==> src/rtl/tff_ctrl_pkg.sv <==
// Shared types for the TFF bank counting controller.
package tff_ctrl_pkg;

    typedef enum logic [1:0] {
        IDLE = 2'b00,
        RUN  = 2'b01,
        DONE = 2'b10
    } state_t;

    localparam logic DIR_UP = 1'b1;
    localparam logic DIR_DN = 1'b0;

endpackage

==> src/rtl/tff_bank.sv <==
// Bank of toggle cells: each bit flips on the edge where its toggle enable is high.
module tff_bank #(
    parameter int WIDTH = 4
) (
    input  logic             clk,
    input  logic             rst_n,
    input  logic [WIDTH-1:0] t,
    output logic [WIDTH-1:0] q
);

    // Each cell is a D flop fed with q ^ t, cleared asynchronously.
    always_ff @(posedge clk or negedge rst_n) begin
        if (!rst_n) q <= '0;
        else        q <= q ^ t;
    end

endmodule

==> src/rtl/tff_count_ctrl.sv <==
// Sequencing controller that drives a TFF bank as a loadable up/down counter
// terminating at a latched limit.
// Build option: TFF_COUNT_CTRL_RELOAD_EN -- when defined, reaching the limit
// reloads the latched start value and keeps running instead of stopping in DONE.
//
//  state | meaning
//  IDLE  | bank holds, waiting for start
//  RUN   | bank steps one count per edge toward limit_r
//  DONE  | limit reached, bank holds at limit_r until the next start
module tff_count_ctrl
    import tff_ctrl_pkg::*;
#(
    parameter int WIDTH = 4
) (
    input  logic             clk,
    input  logic             rst_n,
    input  logic             start,
    input  logic             stop,
    input  logic             dir,
    input  logic [WIDTH-1:0] init_val,
    input  logic [WIDTH-1:0] limit,
    output logic [WIDTH-1:0] q,
    output logic             busy,
    output logic             done
);

    state_t           state;
    logic [WIDTH-1:0] limit_r;
    logic             dir_r;
    logic [WIDTH-1:0] t;
    logic [WIDTH-1:0] up_t;
    logic [WIDTH-1:0] dn_t;
    logic [WIDTH-1:0] lo_mask;
    logic             hit;
`ifdef TFF_COUNT_CTRL_RELOAD_EN
    // Start value is only needed again when the limit triggers a reload.
    logic [WIDTH-1:0] init_r;
`endif

    tff_bank #(.WIDTH(WIDTH)) u_bank (
        .clk   (clk),
        .rst_n (rst_n),
        .t     (t),
        .q     (q)
    );

    // Ripple-carry toggle patterns: bit i flips when all lower bits are 1 (up) or 0 (down).
    always_comb begin
        up_t    = '0;
        dn_t    = '0;
        lo_mask = '0;
        up_t[0] = 1'b1;
        dn_t[0] = 1'b1;
        for (int i = 1; i < WIDTH; i++) begin
            lo_mask = WIDTH'((1 << i) - 1);
            up_t[i] = ((q & lo_mask) == lo_mask);
            dn_t[i] = ((q & lo_mask) == '0);
        end
    end

    // Toggle vector in priority order stop > start > terminal > step; loads flip only differing bits.
    always_comb begin
        t   = '0;
        hit = 1'b0;
        if (stop) begin
            t = '0;
        end else if (start) begin
            t = q ^ init_val;
        end else if (state == RUN) begin
            if (q == limit_r) begin
                hit = 1'b1;
`ifdef TFF_COUNT_CTRL_RELOAD_EN
                t = q ^ init_r;
`else
                t = '0;
`endif
            end else begin
                case (dir_r)
                    DIR_UP:  t = up_t;
                    DIR_DN:  t = dn_t;
                    default: t = '0;
                endcase
            end
        end
    end

    // FSM, start-time latches and registered busy/done flags.
    always_ff @(posedge clk or negedge rst_n) begin
        if (!rst_n) begin
            state   <= IDLE;
            busy    <= 1'b0;
            done    <= 1'b0;
            limit_r <= '0;
            dir_r   <= DIR_DN;
`ifdef TFF_COUNT_CTRL_RELOAD_EN
            init_r  <= '0;
`endif
        end else begin
            done <= hit;
            if (stop) begin
                state <= IDLE;
                busy  <= 1'b0;
            end else if (start) begin
                state   <= RUN;
                busy    <= 1'b1;
                limit_r <= limit;
                dir_r   <= dir;
`ifdef TFF_COUNT_CTRL_RELOAD_EN
                init_r  <= init_val;
`endif
            end else if (hit) begin
`ifdef TFF_COUNT_CTRL_RELOAD_EN
                state <= RUN;
                busy  <= 1'b1;
`else
                state <= DONE;
                busy  <= 1'b0;
`endif
            end
        end
    end

endmodule

==> config.mk <==
export PLATFORM = asap7
export DESIGN_NAME = tff_count_ctrl
export DESIGN_NICKNAME = d
export VERILOG_FILES = /design/src/rtl/tff_ctrl_pkg.sv /design/src/rtl/tff_bank.sv /design/src/rtl/tff_count_ctrl.sv
export SDC_FILE = /design/constraint.sdc
export NUM_CORES = 1
export LEC_CHECK = 0
export ABC_AREA = 1
export BUFFER_PORTS_ARGS = -buffer_cell BUFx2_ASAP7_75t_R
export CAP_MARGIN = 10
export CORE_MARGIN = 2
export CORE_UTILIZATION = 40
export CORNER = BC
export DETAILED_ROUTE_END_ITERATION = 16
export SLEW_MARGIN = 20
export SYNTH_ARGS = -nofsm -noshare
export SYNTH_HDL_FRONTEND = slang
export SYNTH_SLANG_ARGS = --single-unit
==> constraint.sdc <==
# times in ps, capacitances in fF
create_clock -name clk -period 210 [get_ports clk]
set_input_delay 42 -clock clk [delete_from_list [all_inputs] [get_ports clk]]
set_output_delay 42 -clock clk [all_outputs]
set_load 1 [all_outputs]
==> asap7_excerpts/config.mk <==
# From asap7/config.mk (excerpt)
# The design's config.mk overrides what is set with ?=.
export DONT_USE_CELLS          = *x1p*_ASAP7* *xp*_ASAP7*
export DONT_USE_CELLS          += SDF* ICG*
export IO_PLACER_H             ?= M4
export IO_PLACER_V             ?= M5
export PLACE_DENSITY ?= 0.60
export MIN_ROUTING_LAYER       ?= M2
export MIN_CLK_ROUTING_LAYER   ?= M4
export MAX_ROUTING_LAYER       ?= M7
==> asap7_excerpts/tech.lef <==
# From asap7/lef/asap7_tech_1x_201209.lef (excerpt)
LAYER M1
  TYPE ROUTING ;
  DIRECTION VERTICAL ;
  PITCH 0.036 ;
  WIDTH 0.018 ;
END M1
LAYER M2
  TYPE ROUTING ;
  DIRECTION HORIZONTAL ;
  WIDTH 0.018 ;
  PITCH 0.045 0.036 ;
END M2
LAYER M3
  TYPE ROUTING ;
  DIRECTION VERTICAL ;
  PITCH 0.036 ;
  WIDTH 0.018 ;
END M3
LAYER M4
  TYPE ROUTING ;
  DIRECTION HORIZONTAL ;
  PITCH 0.048 ;
  WIDTH 0.024 ;
END M4
LAYER M5
  TYPE ROUTING ;
  DIRECTION VERTICAL ;
  PITCH 0.048 ;
  WIDTH 0.024 ;
END M5
LAYER M6
  TYPE ROUTING ;
  DIRECTION HORIZONTAL ;
  PITCH 0.064 ;
  WIDTH 0.032 ;
END M6
LAYER M7
  TYPE ROUTING ;
  DIRECTION VERTICAL ;
  PITCH 0.064 ;
  WIDTH 0.032 ;
  TYPE ROUTING ;
  DIRECTION VERTICAL ;
END M7
# From asap7/lef/asap7sc7p5t_28_R_1x_220121a.lef (excerpt)
SITE asap7sc7p5t
  CLASS CORE ;
  SIZE 0.054 BY 0.270 ;
END asap7sc7p5t
==> asap7_excerpts/setRC.tcl <==
# From asap7/setRC.tcl (excerpt)
# kohm/um and fF/um, for estimates until the routed wires are extracted.
set_layer_rc -layer M2 -resistance 4.62311E-02 -capacitance 1.84542E-01
set_layer_rc -layer M3 -resistance 3.63251E-02 -capacitance 1.53955E-01
set_layer_rc -layer M4 -resistance 2.03083E-02 -capacitance 1.89434E-01
set_layer_rc -layer M5 -resistance 1.93005E-02 -capacitance 1.71593E-01
set_layer_rc -layer M6 -resistance 1.18619E-02 -capacitance 1.76146E-01
set_layer_rc -layer M7 -resistance 1.25311E-02 -capacitance 1.47030E-01
set_wire_rc -signal -resistance 3.23151E-02 -capacitance 1.73323E-01
set_wire_rc -clock -resistance 5.13971E-02 -capacitance 1.44549E-01
==> asap7_excerpts/cells.lib <==
/* Parts of the Liberty data used for synthesis and timing (excerpt, values as in the source). It
   holds, for a selection of cell families, the type with the most instances after synthesis of the
   first run. It also covers part of the worst setup path after synthesis of the first run. Delay
   tables are given for some arcs of that path. Where several tables fit an arc's edges, the slowest
   sets its delay; tables that set no delay on this path are left out. The other tables are samples,
   cut to their first index points. Units and nominal conditions, the same in each file, are given
   once. Everything else is left out. */
/* asap7/lib/NLDM/asap7sc7p5t_AO_RVT_FF_nldm_211120.lib.gz */
library (asap7sc7p5t_AO_RVT_FF_nldm_211120) {
  delay_model : table_lookup;
  capacitive_load_unit (1,ff);
  leakage_power_unit : "1pW";
  time_unit : "1ps";
  voltage_unit : "1V";
  input_threshold_pct_fall : 50;
  input_threshold_pct_rise : 50;
  nom_temperature : 0;
  nom_voltage : 0.77;
  output_threshold_pct_fall : 50;
  output_threshold_pct_rise : 50;
  slew_lower_threshold_pct_fall : 10;
  slew_lower_threshold_pct_rise : 10;
  slew_upper_threshold_pct_fall : 90;
  slew_upper_threshold_pct_rise : 90;
  operating_conditions (PVT_0P77V_0C) {
    process : 1;
    temperature : 0;
    voltage : 0.77;
  }
  lu_table_template (delay_template_7x7_x1) {
    variable_1 : input_net_transition;
    variable_2 : total_output_net_capacitance;
  }
  cell (AO21x2_ASAP7_75t_R) {
    area : 0.10206;
    pin (Y) {
      direction : output;
      function : "(A1 * A2) + (B)";
      timing () {
        related_pin : "B";
        timing_sense : positive_unate;
        timing_type : combinational;
        when : "(!A1 * A2)";
        cell_rise (delay_template_7x7_x1) {
          index_1 ("5, 10, 20, 40, 80, 160, 320");
          index_2 ("1.44, 2.88, 5.76, 11.52, 23.04, 46.08, 92.16");
          values ( \
            "11.8225, 14.0856, 18.1421, 25.875, 41.1293, 71.5359, 132.269", \
            "13.3961, 15.6574, 19.7166, 27.4601, 42.7185, 73.1292, 133.864", \
            "15.9764, 18.2653, 22.3374, 30.0745, 45.3483, 75.7634, 136.507", \
            "19.4953, 21.8314, 25.9568, 33.7272, 49.038, 79.4501, 140.198", \
            "23.9711, 26.4113, 30.6222, 38.3914, 53.7344, 84.267, 144.957", \
            "29.3924, 32.0813, 36.4641, 44.2767, 59.5077, 89.9553, 150.651", \
            "35.201, 38.3243, 43.0847, 51.0984, 66.3452, 96.8847, 157.531" \
          );
        }
      }
    }
    pin (A1) {
      direction : input;
      capacitance : 0.619635;
    }
    pin (A2) {
      direction : input;
      capacitance : 0.635558;
    }
    pin (B) {
      direction : input;
      capacitance : 0.635811;
    }
  }
}
/* asap7/lib/NLDM/asap7sc7p5t_INVBUF_RVT_FF_nldm_220122.lib.gz */
library (asap7sc7p5t_INVBUF_RVT_FF_nldm_211120) {
  cell (INVx1_ASAP7_75t_R) {
    area : 0.04374;
    leakage_power () {
      value : 32.6162;
    }
    pin (Y) {
      direction : output;
      function : "!A";
    }
    pin (A) {
      direction : input;
      capacitance : 0.683716;
    }
  }
}
/* asap7/lib/NLDM/asap7sc7p5t_OA_RVT_FF_nldm_211120.lib.gz */
library (asap7sc7p5t_OA_RVT_FF_nldm_211120) {
  cell (OAI21x1_ASAP7_75t_R) {
    area : 0.11664;
    leakage_power () {
      value : 91.5746;
    }
    pin (Y) {
      direction : output;
      function : "(!A1 * !A2) + (!B)";
    }
    pin (A1) {
      direction : input;
      capacitance : 1.23921;
    }
    pin (A2) {
      direction : input;
      capacitance : 1.07892;
    }
    pin (B) {
      direction : input;
      capacitance : 1.37889;
    }
  }
}
/* asap7/lib/NLDM/asap7sc7p5t_SIMPLE_RVT_FF_nldm_211120.lib.gz */
library (asap7sc7p5t_SIMPLE_RVT_FF_nldm_250407) {
  lu_table_template (delay_template_7x7) {
    variable_1 : input_net_transition;
    variable_2 : total_output_net_capacitance;
  }
  cell (AND3x1_ASAP7_75t_R) {
    area : 0.08748;
    cell_leakage_power : 64.4823;
    leakage_power () {
      value : 64.4823;
    }
    pin (Y) {
      direction : output;
      function : "(A * B * C)";
    }
    pin (A) {
      direction : input;
      capacitance : 0.653322;
    }
    pin (B) {
      direction : input;
      capacitance : 0.612447;
    }
    pin (C) {
      direction : input;
      capacitance : 0.645417;
    }
  }
  cell (NAND2x1_ASAP7_75t_R) {
    area : 0.08748;
    cell_leakage_power : 73.0228;
    leakage_power () {
      value : 73.0228;
    }
    pin (Y) {
      direction : output;
      function : "(!A) + (!B)";
    }
    pin (A) {
      direction : input;
      capacitance : 1.07898;
    }
    pin (B) {
      direction : input;
      capacitance : 1.08055;
    }
  }
  cell (XOR2x2_ASAP7_75t_R) {
    area : 0.16038;
    pin (Y) {
      direction : output;
      function : "(A * !B) + (!A * B)";
      timing () {
        related_pin : "B";
        timing_sense : non_unate;
        timing_type : combinational;
        cell_rise (delay_template_7x7) {
          index_1 ("5, 10, 20, 40, 80, 160, 320");
          index_2 ("1.44, 2.88, 5.76, 11.52, 23.04, 46.08, 92.16");
          values ( \
            "23.7563, 26.3745, 30.8549, 38.8895, 54.2573, 84.6917, 145.422", \
            "25.3921, 28.0178, 32.4869, 40.5247, 55.8974, 86.3347, 147.082", \
            "28.3523, 30.9757, 35.4471, 43.4804, 58.8523, 89.293, 150.045", \
            "32.7811, 35.3928, 39.8584, 47.8967, 63.2699, 93.7107, 154.458", \
            "39.2371, 41.8523, 46.3264, 54.3679, 69.7531, 100.177, 160.907", \
            "48.7828, 51.403, 55.8866, 63.9474, 79.327, 109.777, 170.522", \
            "63.5591, 66.2051, 70.6985, 78.7952, 94.2042, 124.651, 185.44" \
          );
        }
      }
    }
    pin (A) {
      direction : input;
      capacitance : 0.995826;
    }
    pin (B) {
      direction : input;
      capacitance : 1.08174;
    }
  }
}
/* asap7/lib/NLDM/asap7sc7p5t_SEQ_RVT_FF_nldm_220123.lib */
library (asap7sc7p5t_SEQ_RVT_FF_nldm_220123) {
  power_lut_template (passive_power_template_7x1) {
    variable_1 : input_transition_time;
  }
  cell (DFFASRHQNx1_ASAP7_75t_R) {
    area : 0.37908;
    leakage_power () {
      value : 190.671;
    }
    pin (QN) {
      direction : output;
      function : "IQN";
    }
    pin (CLK) {
      direction : input;
      capacitance : 0.503152;
      internal_power () {
        when : "(!D * !RESETN * !SETN * !QN)";
        rise_power (passive_power_template_7x1) {
          index_1 ("5, 10, 20");
          values ( \
            "0.3345, 0.32966, 0.324972" \
          );
        }
      }
    }
    pin (D) {
      direction : input;
      capacitance : 0.623429;
    }
    pin (RESETN) {
      direction : input;
      capacitance : 0.802909;
    }
    pin (SETN) {
      direction : input;
      capacitance : 1.16446;
    }
    ff (IQN,IQNN) {
      clear : "!SETN";
      clocked_on : "CLK";
      next_state : "!D";
      preset : "!RESETN";
    }
  }
}
-- After elaboration in Yosys (flattened, before gate mapping)
Index checks and enable logic that the tools add are counted.
- reductions and logical operators: 5
- $add $sub $neg: 0
- magnitude comparators: 0
- shift operators: 0
- eq/ne operators: 4
- muxes and demuxes: 15
- $mul: 0
- div/mod/pow operators: 0
- bitwise gates (word level): 4
- operators by type and width (operator ; number):
    $mux W4 ; 4
    $logic_not A4 Y1 ; 3
    $pmux W4 S2 ; 1
    $xor A4 B4 Y4 ; 2
    $mux W1 ; 7
    $mux W2 ; 3
    $eq A4 B4 Y1 ; 1
    $eq A3 B3 Y1 const B ; 1
    $reduce_bool A3 Y1 ; 1
    $eq A2 B1 Y1 const B ; 1
    $eq A2 B2 Y1 const B ; 1
    $not A1 Y1 ; 2
    $reduce_and A2 Y1 ; 1
- memory bits (writable): 0
- input port bits: 13
- bits in read-only memories: 0
- latch bits: 0
- memories: 0
- bits in registers: 13
- output and inout bits: 6
- word-level logic and storage cells: 34

-- Logic depth before layout (Yosys ltp)
Gate-level depths: netlist of the first run.
- depth in word-level cells: 8
- mapped depth: 8
- gate-level depth less buffers: 7

-- By module
From an unflattened synthesis of the first run, not the netlist that was laid out.
- cells, all modules: 80
- area, all modules: 11.533 um2
- by module, submodules not included (module ; seq. area each (um2) ; area each (um2) ; times used ; cells each):
    tff_count_ctrl ; 3.033 ; 9.098 ; 1 ; 67
    tff_bank ; 1.516 ; 2.435 ; 1 ; 13

-- Worst setup path before layout of the first run
OpenSTA, ideal clock, no wires.
- path type: reg-to-reg
- start point: register u_bank.q[3]
- end point: register u_bank.q[0]
- period minus slack after synthesis: 161.4 ps
- setup time: 14.6 ps
- buffers on the path: 0
- cell stages (with the launch flop): 6
- required time: 195.4 ps
- path slack: 48.6 ps
- data arrival time: 146.7 ps
- cells stage by stage: DFFASRHQNx1 XOR2x2 NOR2x1 AOI21x1 AND3x1 AO21x2
- word-level cells in the longest chain between the ends: 6
- ends and longest elaborated chain (what ; RTL line ; text):
    start: declaration ; tff_bank.sv:8 ; output logic [WIDTH-1:0] q
    start signal: assignment ; tff_bank.sv:14 ; else q <= q ^ t;
    $eq A4 B4 Y1 ; tff_count_ctrl.sv:70 ; if (q == limit_r) begin
    $mux W4 ; tff_count_ctrl.sv:70 ;
    $mux W4 ; tff_count_ctrl.sv:69 ; end else if (state == RUN) begin
    $mux W4 ; tff_count_ctrl.sv:67 ; end else if (start) begin
    $mux W4 ; tff_count_ctrl.sv:65 ; if (stop) begin
    $xor A4 B4 Y4 ; tff_bank.sv:14 ;
No other way between the ends.
A chain may end at the register's enable or synchronous reset.

-- Final worst setup path of the first run
- start point: register u_bank.q[2]
- end point: register u_bank.q[0]
The elaborated chain is that of the path after synthesis.

-- Use of the excerpt's cells after synthesis of the first run
- cells by type (cell type ; number ; area (um2)):
    NAND2x1 ; 16 ; 1.400
    DFFASRHQNx1 ; 12 ; 4.549
    INVx1 ; 10 ; 0.437
    OAI21x1 ; 9 ; 1.050
    AND3x1 ; 7 ; 0.612
    XOR2x2 ; 2 ; 0.321
    AO21x2 ; 1 ; 0.102
    other types (16) ; 48 ; 5.380
    all cells ; 105 ; 13.851

-- Worst setup path after synthesis of the first run, arc by arc
OpenSTA, ideal clock, no wires.
- path type: reg-to-reg
- launch clock arrival: 0.0 ps
- arc by arc (cell type ; arc ; transitions ; input slew (ps) ; load (fF) ; arc delay (ps) ; arrival at the output (ps)):
    DFFASRHQNx1 ; CLK to QN ; rise to rise ; 0.0 ; 4.75 ; 51.1 ; 51.1
    XOR2x2 ; B to Y ; rise to rise ; 38.1 ; 1.10 ; 31.7 ; 82.8
    NOR2x1 ; B to Y ; rise to fall ; 8.5 ; 1.84 ; 9.6 ; 92.4
    AOI21x1 ; A1 to Y ; fall to rise ; 15.0 ; 5.00 ; 20.5 ; 112.9
    AND3x1 ; A to Y ; rise to rise ; 34.3 ; 0.63 ; 22.0 ; 134.9
    AO21x2 ; B to Y ; rise to rise ; 9.1 ; 0.62 ; 11.8 ; 146.7
- data arrival time: 146.7 ps
- required time: 195.4 ps
- path slack: 48.6 ps

==> impl_metrics.csv, run 1 <==
group,metric,value,unit
status,status,"completed",
worst_setup_path,startpoint,"u_bank.q[2]",
timing,relSlewSlack,76.3,%
floorplan,die_x,9.88,um
cells_and_area,diodes,0,
cells_and_area,fillCellCount,177,
timing,skew,1.71,ps
worst_setup_path,critPathCapture,"u_bank.q[0]",
yosys,ys_seq_elements,12,
worst_setup_path,critical_path_arrival,198,ps
worst_setup_path,crit_chain,"XOR2x1, NOR2x1, AOI21x1, AND3x1, AO21x2",
placement,gp_congestion,0.478,
yosys,synth_comb_area_leader,"simple AND/OR/NAND/NOR gates",
worst_setup_path,cp.required,229,ps
floorplan,core,33.1,um^2
pwr,power_density,26700,nW/um^2
yosys,yosys.area.top_type_share,32.8,%
global_routing,use_m2,6.37,%
worst_setup_path,max_stage_delay,69,ps
yosys,syn_area,13.9,um^2
clocking,cts_tree,"done",
yosys,ys_types,23,
run,drv_cap,0,
pwr,p_leak,8.64,nW
clocking,clk_latency,31,ps
yosys,yosys_warnings,1,
pwr,irDropWorstVdd,13.3,mV
yosys,seq_area_frac_synth,32.8,%
clocking,postCtsHoldBufs,0,
floorplan,ios,19,
yosys,synthXorXnorAreaFrac,10.7,%
floorplan,start_util,41.9,%
yosys,synth-compound-area-share,17.8,%
detailed_routing,avgViaCountPerCell,5.15,
worst_setup_path,worstReg2RegEnd,"u_bank.q[0]",
timing,tns,0,ps
yosys,synth_area_leaders,"DFFASRHQNx1 (33%), NAND2x1 (10%), OAI21x1 (7.6%)",
timing,period_minus_slack,178,ps
clocking,htreeDepth,1,
clocking,cts_buffers,3,
cells_and_area,syn_to_final_growth,19.8,%
clocking,clock-sinks,12,
timing,fin_hold_ws,12.3,ps
timing,timing_hold_violations_final,0,
timing,fmax,5.60,GHz
yosys,synth_adder_area_share,0,%
cells_and_area,fin_util,50.2,%
timing,setup_viol_count_final,0,
floorplan,die-height,9.88,um
cells_and_area,layout-drive-gt1-share,35.3,%
timing,grt_setup_unrepaired,"false",
worst_setup_path,cp_num_buf_inv,0,
clocking,root_buffer,"BUFx2",
worst_setup_path,critPathTopFamily,"flip-flops",
worst_setup_path,path_depth,5,
global_routing,grt_most_used_layer,"M2",
clocking,clk_pin_slew,17,ps
placement,port_buffers,18,
detailed_routing,wire_per_inst,1.37,um
worst_setup_path,r2r_cells,5,
yosys,yosys.area_share.simple,26.3,%
hold_path,hp-class,"primary input to async pin",
clocking,cts_setup_buffers,0,
worst_setup_path,timing.rr.start,"u_bank.q[2]",
global_routing,grt_max_degree,13,
placement,dp_hpwl,197,um
global_routing,grt.total_usage,3.24,%
worst_setup_path,cp-start-kind,"flip-flop",
detailed_routing,drtIter0Drc,44,
global_routing,grt_overflow,0,
yosys,synth_cells,105,
worst_setup_path,worstSetupPathType,"flip-flop to flip-flop",
clocking,cts_buffer_depth,2,
worst_setup_path,crit_path_end_kind,"flip-flop",
global_routing,grt_pass1_vias,876,
placement,pre_cts_ws,33.0,ps
floorplan,die-area,97.7,um^2
worst_setup_path,crit_slowest_cell,"DFFASRHQNx1",
worst_setup_path,cp_max_fo,6,
timing,tightest_slew,75.9,ps
yosys,syn_avg_cell_area,0.132,um^2
yosys,yosys.area.top_type,"DFFASRHQNx1",
clocking,post_cts_resized,0,
timing,worst_slack,31.6,ps
timing,min_period_over_period,85.0,%
detailed_routing,totalWireLength,239,um
detailed_routing,drt_first_pass_iters,2,
detailed_routing,ant_nets,0,
global_routing,grt_pass1_wl,408,um
floorplan,rows,21,
detailed_routing,drc_errors,0,
timing,slew_violations,0,
global_routing,m3_usage,6.21,%
global_routing,m4_usage,1.52,%
cells_and_area,fin_nets,147,
detailed_routing,vias,901,
worst_setup_path,regToRegSetupSlack,32,ps
==> layout make-up <==
class / count / area (um^2) / area share, %
multi-input combinational: 69 / 7.60 / 45.8
sequential: 12 / 4.55 / 27.4
timing repair buffer: 19 / 1.40 / 8.44
tap: 42 / 1.22 / 7.38
inverter: 17 / 0.904 / 5.45
tie: 12 / 0.525 / 3.16
clock buffer: 4 / 0.394 / 2.37
==> synth_stat cells, drive strengths merged <==
library cell,count
NAND2,17
XNOR2,4
INV,17
DFFASRHQN,12
AO21,6
BUF,6
OAI21,9
NAND3,3
OR2,3
OA21,4
AOI21,4
XOR2,5
TIEHI,1
AND3,9
NOR2,5
==> sequential cells by signal, indices dropped and copies added, names as in the netlist <==
register / cells
limit_r: 4
dir_r: 1
u_bank.q: 4
state: 2
done: 1
==> through the flow <==
stage	instances	power [W]	area [um^2]
final	175	0.000443	16.6
after global routing	175	0.000463	16.6
after CTS	175	0.000448	16.6
after detailed placement	171	0.000377	16.2
after global placement	171	0.000375	16.2
after floorplan	116	0.000364	14.3
==> worst register-to-register path: cells and delay by family (launching register included) <==
family,cells,stage delay (ps)
compound gates,2,36
simple gates,2,38
flops,1,69
xor+xnor,1,24
==> cell usage in the layout (no fill, tap or decap) <==
cell type / netlist / final
XOR2x1: 3 / 3
XNOR2x2: 4 / 4
INVx4: 2 / 2
INVx2: 5 / 5
INVx1: 10 / 10
AND3x1: 7 / 7
AND3x2: 1 / 1
OR2x2: 3 / 3
AO21x1: 5 / 5
NAND3x1: 3 / 3
OAI21x1: 9 / 9
OA21x2: 4 / 4
AO21x2: 1 / 1
NAND2x2: 1 / 1
BUFx8: 0 / 1
DFFASRHQNx1: 12 / 12
NOR2x1: 5 / 5
XOR2x2: 2 / 2
NAND2x1: 16 / 16
AND3x4: 1 / 1
BUFx2: 0 / 21
AOI21x1: 4 / 4
BUFx3: 2 / 1
TIEHIx1: 1 / 12
==> how the worst min path moves through the flow <==
stage	start	end	slack, ps	depth (start not counted)
floorplan	rst_n	dir_r	25	0
CTS	rst_n	limit_r[0]	13	1
detailed placement	rst_n	limit_r[0]	46	1
global route	rst_n	limit_r[3]	12	1
global placement	rst_n	limit_r[2]	47	1
finish	rst_n	limit_r[2]	12	1
==> cell families after synthesis <==
kind of cell    Yosys count
xor+xnor                  9
other cells               1
buf+inv                  23
flops                    12
compound gates           23
simple gates             37
==> per-layer routing <==
layer  wire length, um  share of wire, %
M7                   0                 0
M6                   0                 0
M5                  14               5.9
M4                  19               7.9
M3                 116                49
M2                  88                37
==> power by group <==
part,switching [W],leakage [nW],total [W],internal [W]
registers,0.0000435,1.38,0.000140,0.0000961
clock network,0.0000303,0.283,0.0000708,0.0000405
logic,0.000114,6.98,0.000233,0.000118
total,0.000188,8.64,0.000443,0.000255
Note: power is estimated with default switching activity, not from simulation.
==> run 2, diff against run 1 <==
==> constraint.sdc (replaced) <==
# times in ps, capacitances in fF
create_clock -name clk -period 160 [get_ports clk]
set_input_delay 32 -clock clk [delete_from_list [all_inputs] [get_ports clk]]
set_output_delay 32 -clock clk [all_outputs]
set_load 1 [all_outputs]
==> impl_metrics.csv, run 2 (synthesis gave the netlist of run 1 again) <==
group,metric,value,unit
placement,port_buffers,18,
cells_and_area,top_regs,"limit_r (4), u_bank.q (4), state (2)",
worst_setup_path,cp_max_fo,5,
cells_and_area,diodes,0,
timing,fin_hold_ws,3.38,ps
global_routing,grt_pass1_vias,906,
floorplan,die-height,9.88,um
cells_and_area,final_cells,186,
worst_setup_path,crit_path_end_kind,"flip-flop",
pwr,irDropWorstVdd,18.8,mV
hold_path,hp-class,"primary input to async pin",
detailed_routing,drtIter0Drc,9,
floorplan,rows,21,
floorplan,start_util,41.9,%
worst_setup_path,critical_path_arrival,182,ps
timing,setup_viol_count_final,4,
clocking,cts_buffer_depth,2,
placement,gp_congestion,0.477,
floorplan,die-area,97.7,um^2
floorplan,die_x,9.88,um
floorplan,core,33.1,um^2
worst_setup_path,worstSetupPathType,"flip-flop to flip-flop",
cells_and_area,fin_nets,159,
cells_and_area,syn_to_final_growth,26.9,%
worst_setup_path,worstReg2RegEnd,"u_bank.q[0]",
clocking,clock-sinks,12,
pwr,p_leak,9.53,nW
detailed_routing,ant_nets,0,
clocking,clk_latency,30,ps
worst_setup_path,max_stage_delay,55,ps
worst_setup_path,cp-start-kind,"flip-flop",
cells_and_area,final_common_cell,"BUFx2",
detailed_routing,wire_per_inst,1.35,um
timing,period_minus_slack,164,ps
timing,min_period_over_period,102,%
worst_setup_path,r2r_cells,5,
worst_setup_path,cp_num_buf_inv,0,
worst_setup_path,path_depth,5,
status,status,"complete, but fails checks",
detailed_routing,drt_first_pass_iters,2,
clocking,clk_pin_slew,16,ps
clocking,root_buffer,"BUFx2",
clocking,cts_tree,"done",
timing,grt_setup_unrepaired,"true",
detailed_routing,totalWireLength,252,um
worst_setup_path,crit_chain,"XOR2x2, NOR2x1, AOI21x1, AND3x1, AO21x2",
timing,skew,1.60,ps
timing,tightest_slew,42.3,ps
worst_setup_path,cp.required,178,ps
cells_and_area,layout-drive-gt1-share,40.3,%
floorplan,ios,19,
status,violations,"setup timing",
timing,fmax,6.10,GHz
global_routing,grt_pass1_wl,415,um
timing,worst_slack,-3.91,ps
global_routing,grt_max_degree,13,
placement,placed_cells,181,
clocking,htreeDepth,1,
placement,pre_cts_ws,-4.37,ps
detailed_routing,drc_errors,0,
global_routing,grt_overflow,0,
placement,dp_hpwl,213,um
worst_setup_path,timing.rr.start,"u_bank.q[3]",
detailed_routing,vias,968,
pwr,power_density,34800,nW/um^2
timing,timing_hold_violations_final,0,
clocking,postCtsHoldBufs,0,
worst_setup_path,regToRegSetupSlack,-4,ps
worst_setup_path,crit_slowest_cell,"DFFASRHQNx1",
timing,slew_violations,0,
cells_and_area,final_cell_mix,"BUFx2 (21), NAND2x1 (16), DFFASRHQNx1 (12), TIEHIx1 (12), BUFx3 (11)",
run,drv_cap,0,
clocking,cts_buffers,3,
global_routing,grt.total_usage,3.24,%
timing,relSlewSlack,86.8,%
detailed_routing,avgViaCountPerCell,5.20,
worst_setup_path,critPathTopFamily,"flip-flops",
## run 2: cell count changes in the layout (fill, tap and decap cells not counted)
cell    delta
BUFx3     +10
BUFx8      -1
BUFx6f     +2
## run 2: worst max path at each step
stage | startpoint | endpoint | slack (ps)
2_1_floorplan | u_bank.q[3] | u_bank.q[0] | 0.8
3_3_place_gp | u_bank.q[0] | u_bank.q[0] | -2
3_5_place_dp | u_bank.q[0] | u_bank.q[0] | -4
4_1_cts | u_bank.q[3] | u_bank.q[0] | -4
5_1_grt | u_bank.q[3] | u_bank.q[0] | -7
6_report | u_bank.q[3] | u_bank.q[0] | -4
## run 2: metrics by stage
stage	power [W]	util (%)	setup TNS, ps	area [um^2]
after CTS	0.000618	53.2	-7.25	17.6
final	0.000611	53.2	-11.5	17.6
after global placement	0.000547	52.0	-3.68	17.2
after floorplan	0.000477	-	0	14.3
after detailed placement	0.000549	52.0	-10.8	17.2
after global routing	0.000636	53.2	-28.3	17.6
## run 2: worst register-to-register path: cells and delay by family (launching register included)
kind | cells | stage delay [ps]
flip-flops | 1 | 55
AO/OA/AOI/OAI | 2 | 35
AND/OR/NAND/NOR | 2 | 32
XOR/XNOR | 1 | 31
## run 2: final cells by class
class                   count  area, um^2
inverters                  17       0.904
repair buffers             31        2.57
tie cells                  12       0.525
multi-input cells          69        7.60
flip-flops and latches     12        4.55
well taps                  42        1.22
clock buffers               3       0.219
fillers                   195        15.5
## run 2: timing repair
item,4_1_cts,5_1_grt
endpoints found under the hold margin,0,0
cloned,0,0
pin swaps,2,5
gates resized for setup,0,0
setup endpoints to repair,5,4
setup buffers,2,0
## run 2: metal layers
metal  global-route usage [%]  up-vias  routed length [um]
M3                       5.83       36                 114
M5                       1.50        0                  14
M4                       1.60       14                  17
M7                          0        -                   0
M6                          0        0                   0
M2                       7.01      531                 106
M1                          -      387                   -
## run 2: report_power, final
group,total [W],internal [W],switching [W]
Clock,0.0000619,0.0000254,0.0000365
Sequential,0.000149,0.000126,0.0000233
Combinational,0.000400,0.000202,0.000198
